`src/rtl/conv_requant_pack_pkg.sv`:
```
// Shared types and constants for the accumulator requantise/pack path.
// The top-level parameters default to the *_DEF values here so the typedefs line up.
package conv_requant_pack_pkg;
  localparam int ACC_W       = 32;
  localparam int PIX_W       = 8;
  localparam int LEAKY_NUM   = 13;
  localparam int LEAKY_SHIFT = 7;

  localparam int LANES_DEF   = 8;
  localparam int MULT_W_DEF  = 16;
  localparam int SHIFT_W_DEF = 5;
  localparam int RES_W_DEF   = ACC_W + MULT_W_DEF + 2;

  typedef logic [LANES_DEF*PIX_W-1:0] pix_word_t;

  typedef struct packed {
    logic [MULT_W_DEF-1:0]  mult;
    logic [SHIFT_W_DEF-1:0] shift;
    logic [PIX_W-1:0]       zp;
    logic                   leaky_en;
  } rq_cfg_t;

  // Clamp a wide signed result into the uint8 output range.
  function automatic logic [PIX_W-1:0] sat_u8(input logic signed [RES_W_DEF-1:0] r);
    if (r < 0)        return '0;
    else if (r > 255) return 8'hFF;
    else              return r[PIX_W-1:0];
  endfunction
endpackage

```
`src/rtl/conv_requant_pack_if.sv`:
```
// Accumulator input, per-sample config and packed-word output of conv_requant_pack.
interface conv_requant_pack_if
  import conv_requant_pack_pkg::*;
#(
  parameter int NUM_LANES = LANES_DEF,
  parameter int MULT_W    = MULT_W_DEF,
  parameter int SHIFT_W   = SHIFT_W_DEF
);
  logic                          in_valid;
  logic signed [ACC_W-1:0]       in_data;
  logic                          in_last;
  logic [MULT_W-1:0]             cfg_mult;
  logic [SHIFT_W-1:0]            cfg_shift;
  logic [PIX_W-1:0]              cfg_zp;
  logic                          cfg_leaky_en;
  logic                          out_valid;
  logic [NUM_LANES*PIX_W-1:0]    out_data;
  logic                          out_ready;
  logic                          overflow;

  modport master (
    output in_valid, in_data, in_last, cfg_mult, cfg_shift, cfg_zp, cfg_leaky_en, out_ready,
    input  out_valid, out_data, overflow
  );
  modport slave (
    input  in_valid, in_data, in_last, cfg_mult, cfg_shift, cfg_zp, cfg_leaky_en, out_ready,
    output out_valid, out_data, overflow
  );
endinterface

```
`src/rtl/sync_word_fifo.sv`:
```
// Small synchronous FIFO; a push while full is accepted only if a pop frees a slot the same cycle.
module sync_word_fifo #(
  parameter int W     = 64,
  parameter int DEPTH = 4
) (
  input  logic         clk,
  input  logic         rst,
  input  logic         push,
  input  logic [W-1:0] din,
  input  logic         pop,
  output logic [W-1:0] dout,
  output logic         full,
  output logic         empty
);
  localparam int AW = $clog2(DEPTH);

  logic [W-1:0]  mem [DEPTH];
  logic [AW-1:0] wr_ptr, rd_ptr;
  logic [AW:0]   count;
  logic          do_push, do_pop;

  assign empty   = (count == '0);
  assign full    = (count == (AW+1)'(DEPTH));
  assign do_pop  = pop && !empty;
  assign do_push = push && (!full || do_pop);
  assign dout    = empty ? '0 : mem[rd_ptr];

  always_ff @(posedge clk) begin
    if (do_push) mem[wr_ptr] <= din;
  end

  always_ff @(posedge clk) begin
    if (rst) begin
      wr_ptr <= '0;
      rd_ptr <= '0;
      count  <= '0;
    end else begin
      if (do_push) wr_ptr <= wr_ptr + AW'(1);
      if (do_pop)  rd_ptr <= rd_ptr + AW'(1);
      case ({do_push, do_pop})
        2'b10:   count <= count + (AW+1)'(1);
        2'b01:   count <= count - (AW+1)'(1);
        default: count <= count;
      endcase
    end
  end
endmodule

```
`src/rtl/conv_requant_pack.sv`:
```
// Leaky activation, fixed-point requantisation and uint8 saturation of PE accumulators,
// packed NUM_LANES channels per word into an output FIFO. Three register stages then the packer.
module conv_requant_pack
  import conv_requant_pack_pkg::*;
#(
  parameter int NUM_LANES  = LANES_DEF,
  parameter int FIFO_DEPTH = 4,
  parameter int MULT_W     = MULT_W_DEF,
  parameter int SHIFT_W    = SHIFT_W_DEF
) (
  input logic clk,
  input logic rst,
  conv_requant_pack_if.slave bus
);
  localparam int STAGES = 3;
  localparam int OUT_W  = NUM_LANES * PIX_W;
  localparam int PROD_W = ACC_W + MULT_W + 1;
  localparam int RES_W  = PROD_W + 1;
  localparam int LANE_W = $clog2(NUM_LANES);

  logic [STAGES:1] vld_pipe, last_pipe;

  logic signed [ACC_W-1:0]  s1_x, s2_a;
  rq_cfg_t                  s1_cfg, s2_cfg;
  logic signed [PROD_W-1:0] s3_q;
  logic [PIX_W-1:0]         s3_zp;

  logic signed [ACC_W+3:0]  x_m;
  logic signed [ACC_W-1:0]  act;
  logic signed [PROD_W-1:0] mult_s, prod, rnd, q;
  logic [SHIFT_W-1:0]       sh;
  logic signed [RES_W-1:0]  r;
  logic [PIX_W-1:0]         pix;

  // S1: leaky activation (x*13)>>>7, floor rounding for negatives
  always_comb begin
    x_m = 36'(s1_x) * 36'(LEAKY_NUM);
    act = (s1_cfg.leaky_en && s1_x < 0) ? ACC_W'(x_m >>> LEAKY_SHIFT) : s1_x;
  end

  // S2: multiply by unsigned scale, round-half-up, arithmetic shift
  always_comb begin
    sh     = s2_cfg.shift;
    mult_s = $signed({{(PROD_W-MULT_W){1'b0}}, s2_cfg.mult});
    prod   = PROD_W'(s2_a) * mult_s;
    rnd    = (sh != '0) ? (PROD_W'(1) <<< (sh - SHIFT_W'(1))) : '0;
    q      = (prod + rnd) >>> sh;
  end

  // S3: zero point and clamp
  always_comb begin
    r   = RES_W'(s3_q) + RES_W'($signed({1'b0, s3_zp}));
    pix = sat_u8(r);
  end

  always_ff @(posedge clk) begin
    if (rst) begin
      vld_pipe  <= '0;
      last_pipe <= '0;
      s1_x      <= '0;
      s1_cfg    <= '0;
      s2_a      <= '0;
      s2_cfg    <= '0;
      s3_q      <= '0;
      s3_zp     <= '0;
    end else begin
      vld_pipe  <= {vld_pipe[STAGES-1:1], bus.in_valid};
      last_pipe <= {last_pipe[STAGES-1:1], bus.in_valid & bus.in_last};
      s1_x      <= bus.in_data;
      s1_cfg    <= '{mult: bus.cfg_mult, shift: bus.cfg_shift,
                     zp: bus.cfg_zp, leaky_en: bus.cfg_leaky_en};
      s2_a      <= act;
      s2_cfg    <= s1_cfg;
      s3_q      <= q;
      s3_zp     <= s2_cfg.zp;
    end
  end

  // Packer: the word is handed to the FIFO in the same cycle the closing byte arrives.
  logic [LANE_W-1:0] lane_cnt;
  logic [OUT_W-1:0]  word_q, word_nxt;
  logic              push, full, empty, drop, ovf_q;

  always_comb begin
    word_nxt = word_q;
    word_nxt[lane_cnt*PIX_W +: PIX_W] = pix;
    push = vld_pipe[STAGES] && (last_pipe[STAGES] || lane_cnt == LANE_W'(NUM_LANES-1));
  end

  always_ff @(posedge clk) begin
    if (rst) begin
      lane_cnt <= '0;
      word_q   <= '0;
    end else if (push) begin
      lane_cnt <= '0;
      word_q   <= '0;
    end else if (vld_pipe[STAGES]) begin
      lane_cnt <= lane_cnt + LANE_W'(1);
      word_q   <= word_nxt;
    end
  end

  sync_word_fifo #(.W(OUT_W), .DEPTH(FIFO_DEPTH)) u_fifo (
    .clk   (clk),
    .rst   (rst),
    .push  (push),
    .din   (word_nxt),
    .pop   (bus.out_ready),
    .dout  (bus.out_data),
    .full  (full),
    .empty (empty)
  );

  assign drop = push && full && !bus.out_ready;

  always_ff @(posedge clk) begin
    if (rst) ovf_q <= 1'b0;
    else     ovf_q <= ovf_q | drop;
  end

  assign bus.out_valid = !empty;
  assign bus.overflow  = ovf_q;
endmodule

```
`src/flat_wrapper.sv`:
```
// flat-port wrapper written by rule: the top's interface ports become plain ports
module conv_requant_pack_flat import conv_requant_pack_pkg::*;
#(
  parameter int NUM_LANES  = LANES_DEF,
  parameter int FIFO_DEPTH = 4,
  parameter int MULT_W     = MULT_W_DEF,
  parameter int SHIFT_W    = SHIFT_W_DEF
)
  (clk, rst, bus_in_valid, bus_in_data, bus_in_last, bus_cfg_mult, bus_cfg_shift, bus_cfg_zp, bus_cfg_leaky_en, bus_out_ready, bus_out_valid, bus_out_data, bus_overflow);
  conv_requant_pack_if #(.NUM_LANES(NUM_LANES), .MULT_W(MULT_W), .SHIFT_W(SHIFT_W)) bus_i ();
  input logic clk;
  input logic rst;
  input wire logic [$bits(bus_i.in_valid)-1:0] bus_in_valid;
  input wire logic [$bits(bus_i.in_data)-1:0] bus_in_data;
  input wire logic [$bits(bus_i.in_last)-1:0] bus_in_last;
  input wire logic [$bits(bus_i.cfg_mult)-1:0] bus_cfg_mult;
  input wire logic [$bits(bus_i.cfg_shift)-1:0] bus_cfg_shift;
  input wire logic [$bits(bus_i.cfg_zp)-1:0] bus_cfg_zp;
  input wire logic [$bits(bus_i.cfg_leaky_en)-1:0] bus_cfg_leaky_en;
  input wire logic [$bits(bus_i.out_ready)-1:0] bus_out_ready;
  output wire logic [$bits(bus_i.out_valid)-1:0] bus_out_valid;
  output wire logic [$bits(bus_i.out_data)-1:0] bus_out_data;
  output wire logic [$bits(bus_i.overflow)-1:0] bus_overflow;
  assign bus_i.in_valid = bus_in_valid;
  assign bus_i.in_data = bus_in_data;
  assign bus_i.in_last = bus_in_last;
  assign bus_i.cfg_mult = bus_cfg_mult;
  assign bus_i.cfg_shift = bus_cfg_shift;
  assign bus_i.cfg_zp = bus_cfg_zp;
  assign bus_i.cfg_leaky_en = bus_cfg_leaky_en;
  assign bus_i.out_ready = bus_out_ready;
  assign bus_out_valid = bus_i.out_valid;
  assign bus_out_data = bus_i.out_data;
  assign bus_overflow = bus_i.overflow;
  conv_requant_pack #(.NUM_LANES(NUM_LANES), .FIFO_DEPTH(FIFO_DEPTH), .MULT_W(MULT_W), .SHIFT_W(SHIFT_W)) u_core (.clk(clk), .rst(rst), .bus(bus_i));
endmodule
```
`config.mk`:
```
export PLATFORM = ihp-sg13g2
export DESIGN_NAME = conv_requant_pack_flat
export DESIGN_NICKNAME = d
export VERILOG_FILES = /design/src/rtl/conv_requant_pack_pkg.sv /design/src/rtl/conv_requant_pack_if.sv /design/src/rtl/sync_word_fifo.sv /design/src/rtl/conv_requant_pack.sv /design/src/flat_wrapper.sv
export SDC_FILE = /design/constraint.sdc
export NUM_CORES = 2
export LEC_CHECK = 0
export ABC_AREA = 1
export BUFFER_PORTS_ARGS = -buffer_cell sg13g2_buf_2
export CAP_MARGIN = 0
export CORE_AREA = 18 18 502 505
export DETAILED_ROUTE_END_ITERATION = 10
export DIE_AREA = 0 0 520 523
export GPL_TIMING_DRIVEN = 0
export PLACE_DENSITY = 0.58
export SYNTH_ARGS = -nofsm -noshare
export SYNTH_HDL_FRONTEND = slang
export SYNTH_HIERARCHICAL = 1
export SYNTH_SLANG_ARGS = --single-unit
```
`constraint.sdc`:
```
create_clock -name clk -period 7.1 [get_ports clk]
set_input_delay 1.42 -clock clk [delete_from_list [all_inputs] [get_ports clk]]
set_output_delay 1.42 -clock clk [all_outputs]
set_load 0.05 [all_outputs]
```
**After elaboration in Yosys (flattened, before gate mapping)**

Memories as Yosys holds them, arrays and structs flattened. A register that Yosys moved wholly into a read port is not among the register bits.
Index checks and enable logic that the tools add are counted.

- Add/sub/neg operators: 9
- Multipliers: 2
- $lt $le $gt $ge: 3
- Eq/ne operators: 4
- Shift-type cells: 4
- Mux-type cells: 11
- Bitwise operators: 2
- Reduce and logical (&&, ||, !) cells: 15

Operator list:

| operator | number |
|---|---|
| 64-bit bitwise mux | 1 |
| 64-bit 2-to-1 mux | 1 |
| 8-bit by 34-bit variable shift with 64-bit output, first input constant | 1 |
| 8-bit by 34-bit variable part select with 64-bit output | 1 |
| 49-bit by 9-bit adder with 50-bit output | 1 |
| 50-bit by 9-bit greater-than comparator with 1-bit output, second input constant | 1 |
| 50-bit by 1-bit less-than comparator with 1-bit output, second input constant | 1 |
| 49-bit adder | 1 |
| 32-bit by 17-bit multiplier with 49-bit output | 1 |
| 49-bit 2-to-1 mux | 1 |
| 1-bit by 5-bit <<< shifter with 49-bit output, first input constant | 1 |
| 49-bit by 5-bit >>> shifter with 49-bit output | 1 |
| 32-bit by 5-bit multiplier with 36-bit output, second input constant | 1 |
| 6-bit negator with 34-bit output | 1 |
| 32-bit by 1-bit less-than comparator with 1-bit output, second input constant | 1 |
| 32-bit 2-to-1 mux | 1 |
| 8-bit 2-to-1 mux | 2 |
| 3-bit by 1-bit adder with 3-bit output, second input constant | 2 |
| 3-bit == test, second input constant | 2 |
| 1-bit logical AND | 6 |
| 3-bit case mux with 2 select lines | 1 |
| 5-bit nonzero test | 1 |
| 5-bit by 1-bit subtractor with 5-bit output, second input constant | 1 |
| 2-bit by 1-bit adder with 2-bit output, second input constant | 2 |
| 12 further kinds | 17 |

- Register bits: 261
- Bits in writable memories: 256
- Input port bits: 67
- Output and inout bits: 66
- Word-level logic and storage cells: 70
- Memories: 1

Memories:

| name | words | width | rd ports | clocked after memory_dff | write ports | RTL line | RTL |
|---|---|---|---|---|---|---|---|
| u_core.u_fifo.mem | 4 | 64 | 1 | 1 | 1 | sync_word_fifo.sv:17 | `logic [W-1:0] mem [DEPTH];` |

**Logic depth before layout (Yosys ltp)**

- Depth in word-level cells: 7
- Mapped depth: 70
- Mapped depth without buffers: 68

**Hierarchy**

Netlist, hierarchy kept.

Modules (own cells, without submodules):

| module | instances | cells an instance | area each (µm²) |
|---|---|---|---|
| conv_requant_pack | 1 | 5891 | 69219.5 |
| sync_word_fifo | 1 | 1452 | 23714.2 |

**Worst setup path before layout**

No wires, ideal clock.

- Path type: register to register
- Start point: reg u_core.s2_cfg, in the netlist u_core/sh[1]
- End point: reg u_core.s3_q[31]
- Setup time: 0.127 ns
- Data arrival time: 4.081 ns
- Required time: 6.973 ns
- Slack: 2.893 ns
- Cell stages (with the launch flop): 54
- Buffers on the path: 5
- Clock period less this slack: 4.207 ns
- Path through: dfrbpq_1 > buf_16 > nor2_2 > buf_8 > nand4_1 > buf_4 > nand2_2 > buf_16 > inv_8 > buf_8 > a21oi_1 > nand2b_1 > xor2_1 > xnor2_1 > xor2_1 > xor2_1 > xnor2_1 > xnor2_1 > [18 not listed] > nand2_1 > nand2_2 > nand3_1 > nand2_2 > nand2_1 > nand2_2 > nand2_2 > nand2_2 > nand3_1 > nand2_2 > xnor2_1 > a21oi_2 > nand2b_2 > nand3_1 > nand2_1 > nand2_2 > nand3_1 > a21oi_2

- Word-level cells in the longest chain between the ends: 5
- Elaborated cells on any way between the ends: 6
- Those cells by class: 2 x add/sub; 2 x shift; 1 x mux; 1 x reduce/logical

RTL lines:

| what | RTL line | RTL |
|---|---|---|
| start, declared | conv_requant_pack.sv:24 | `rq_cfg_t s1_cfg, s2_cfg;` |
| start signal, assigned | conv_requant_pack.sv:73 | `s2_cfg <= s1_cfg;` |
| 5-bit by 1-bit subtractor with 5-bit output | conv_requant_pack.sv:46 | `rnd = (sh != '0) ? (PROD_W'(1) <<< (sh - SHIFT_W'(1))) : '0;` |
| 1-bit by 5-bit <<< shifter with 49-bit output | conv_requant_pack.sv:46 |  |
| 49-bit 2-to-1 mux | conv_requant_pack.sv:46 |  |
| 49-bit adder | conv_requant_pack.sv:47 | `q = (prod + rnd) >>> sh;` |
| 49-bit by 5-bit >>> shifter with 49-bit output * | conv_requant_pack.sv:47 |  |
| end signal, assigned | conv_requant_pack.sv:74 | `s3_q <= q;` |
| end, declared | conv_requant_pack.sv:25 | `logic signed [PROD_W-1:0] s3_q;` |

Mark *: on every way between the ends. The rest lies on a longest branch, timed or not.
A chain may end at the register's enable or synchronous reset.

**Final worst setup path**

- Start point: reg u_core.s2_cfg, in the netlist u_core/sh[1]
- End point: reg u_core.s3_q[30]

Same word-level chain as after synthesis.

==> results by group <==
Timing
  – RSZ-0062 raised after global routing: false
  – Final setup vio count: 0
  – Peak Freq: 175 MHz
  – Fin. max-slew vios: 0
  – Slew headroom: 71.2%
  – Clk_skew: 0.0466 ns
  – Fin worst setup slack: between 1 and 1.5 ns
  – Final hold violations: 0
  – Max-fanout violation count: 1
  – Final Cycle Share: 80.7%
  – Post-Route Setup TNS: 0 ns
  – Final Critical Period: between 5 and 6 ns
  – Worst-margin pin slew: just over 0.7 ns

Clocking
  – Clk sinks: 518
  – CTS tree: done
  – Cts bufs inserted: 82
  – Root Buffer: buf_16
  – Clock slew at reported path FFs: roughly 0.03 ns
  – CTS Buffer Depth: 3
  – Post-CTS setup buffers: 0
  – CTS resizes: 0
  – Clock Latency Late Sink: 0.39 ns
  – H-tree depth: 4
  – CTS Hold Buffers Added: 0

Power
  – Overall Power: 8540 uW
  – Pleak: about 8.6 uW
  – PwrDens: 81.7 nW/um^2
  – Max VDD drop: 5.27 mV

Worst setup path
  – Critical Path Start: u_core/sh[1]
  – Slowest stage delay, CP: 0.31 ns
  – Worst r2r dst: u_core/s3_q[30]
  – Crit path max fanout: 8
  – Worst r2r path cells: 57
  – Crit Path Class: reg -> reg
  – Worst EP required: between 7 and 8 ns
  – CP endpoint kind: flip-flop
  – Crit path DAT: 5.94 ns
  – Slowest-stage cell, CP: buf_1
  – Crit-path most repeated cell: nand2_2
  – Startpoint types: flip-flop
  – Worst setup path end: u_core/s3_q[30]
  – FF-to-FF Start: u_core/sh[1]
  – R2r setup slk: 1.37 ns

Global routing
  – Metal4 usage: 0.526%
  – Initial antenna violation count: 0
  – Metal2 global-route usage: 25.5%
  – Metal3 global-route usage: 15.0%
  – Pin count of the biggest net entering global routing: 17
  – Vias in the first global route: 46900
  – First-pass GRT wire length: 321 mm
  – Total global routing overflow: 0
  – Total track usage: 9.99%
  – GRT busiest layer: Metal2

Synth
  – Synth area leader: dfrbpq_1
  – Ys Warns: 5
  – Share of the synthesized area in the top cell type: 27.3%
  – Synth top area cells: dfrbpq_1, nand2_1, xnor2_1
  – Synthesized area per cell: about 13 sq um
  – Seq/Total Area, Yosys: 27.3%
  – #FFs+latches synth: 518
  – Most used flip-flop cell after synthesis: dfrbpq_1
  – Most common cell in the netlist: nand2_1
  – Top post-synthesis cells by count: nand2_1, o21ai_1, inv_1
  – Mapped cell area: ~93000 sq um
  – Mapped Cells: ~7300
  – Post-synth cell types: 42

Final layout
  – Ant diodes: 0
  – Fill cells: 14700
  – Final Util: 44.7%
  – Multi-input logic area: 55700 sq um
  – Area grow syn2layout: 12.5%
  – Fraction of layout cells with a size suffix above 1: 9.01%
  – Register area: 25400 sq um
  – Layout net count: 8455
  – Post-route cell area: 105000 sq um

Placed design
  – DP HPWL: 180 mm
  – Placed cell area: roughly 100000 sq um
  – Place WS: 1.35 ns
  – Final GP Congestion: 0.473
  – # port buffers: 131

Worst hold path
  – HP Start: u_core/vld_pipe[2]
  – HP Class: reg -> reg

Routing
  – WL/cell: roughly 25 um
  – WL Metal3: between 80 and 90 mm
  – Starting DRT DRC Count: approximately 2600
  – Routed wire length: 214 mm
  – DR WL Metal4: roughly 12 mm
  – Vias: 48100
  – Vias/cell: 5.72
  – Drt drc: 0
  – Wire length on Metal2: 115 mm
  – DR pass1 iterations: 5
  – Antenna viol nets, final: 0

Status
  – Failing checks: fanout limit
  – Status: finished, violations left

Die
  – Die height: ~520 um
  – Starting Density: 39.7%
  – Core ar.: about 230000 sq um
  – Io pins: 133
  – Die Wd: 520 um
  – Die area: 272000 sq um
  – Tapcells: 0
  – Row Count: 128

Job
  – Max_cap viols: 0
## cells by family after synthesis
group | count (synthesis) | synth area share, %
buf+inv | 1102 | 12.8
compound gates | 1481 | 15.2
flops | 518 | 27.3
other cells | 2 | 0.0156
xor+xnor | 1070 | 16.7
simple gates | 3162 | 27.8
mux | 8 | 0.156
## worst min-delay path by stage
stage / slack (ns) / cells past startpoint / end
2_1_floorplan: 0.25 / 1 / u_core/last_pipe[2]
3_3_place_gp: 0.25 / 1 / u_core/sh[3]
3_5_place_dp: 0.25 / 1 / u_core/s3_zp[2]
4_1_cts: 0.21 / 1 / u_core/vld_pipe[3]
5_1_grt: 0.13 / 1 / u_core/vld_pipe[3]
6_report: 0.22 / 1 / u_core/vld_pipe[3]
## final cells by class
class,count,area share [%]
inverter,658,3.51
timing repair buffer,445,3.32
buffer,444,7.86
tie,518,3.60
sequential,518,24.3
multi-input combinational,5721,53.2
clock inverter,1,0.00694
clock buffer,97,4.21
## power by group
| group | internal [uW] | switching (uW) | total, uW |
|---|---|---|---|
| Combinational | 571 | 898 | 1470 |
| Clock | 1980 | 993 | 2980 |
| Sequential | 4060 | 28.6 | 4090 |
## worst max-delay path: cells and delay by family (launching register included)
| family | cells | cell delay [ns] |
|---|---|---|
| AND/OR/NAND/NOR | 37 | 2.46 |
| XOR/XNOR | 9 | 1.44 |
| buffers and inverters | 9 | 1.22 |
| flip-flops | 1 | 0.27 |
| AO/OA/AOI/OAI | 2 | 0.22 |
## registers in the layout, indices dropped and copies added (netlist names), named ones only
| name | count |
|---|---|
| u_core/u_fifo/wr_ptr | 2 |
| u_core/s2_a | 32 |
| u_core/sh | 5 |
| u_core/u_fifo/rd_ptr | 2 |
| u_core/s3_zp | 8 |
| u_core/s3_q | 48 |
| u_core/bus.overflow | 1 |
| u_core/vld_pipe | 3 |
| u_core/lane_cnt | 3 |
| u_core/u_fifo/mem | 256 |
| u_core/last_pipe | 3 |
| u_core/s1_x | 32 |
| u_core/word_q | 64 |
| u_core/u_fifo/count | 3 |
| u_core/s2_cfg | 8 |
| u_core/mult_s | 16 |
| u_core/s1_cfg | 30 |
## layout by cell type, fill, tap and decap left out, drive strengths merged, types with 32 or more instances in the layout
cell type and count:
o21ai 729, xor2 505, nand2 1586, inv 659
a22oi 45, nor2 562, xnor2 565, nand3 280
and2 126, buf 985, tiehi 518, dfrbpq 518
a21o 112, nor3 32, nor2b 227, a21oi 580
nand2b 291
## layer usage
layer / vias to the layer above / part of all wire, %
Metal5: - / 0.074
Metal4: 23 / 5.5
Metal3: 1311 / 41
Metal2: 21600 / 54
Metal1: 25200 / -
## through the flow
stage,hold slack (ns),std cells
finish,0.220,8402
global route,0.132,8402
CTS,0.209,8400
detailed placement,0.249,8302
global placement,0.248,7990
floorplan,0.246,7859
No activity file was read; power rests on OpenSTA's default activity.
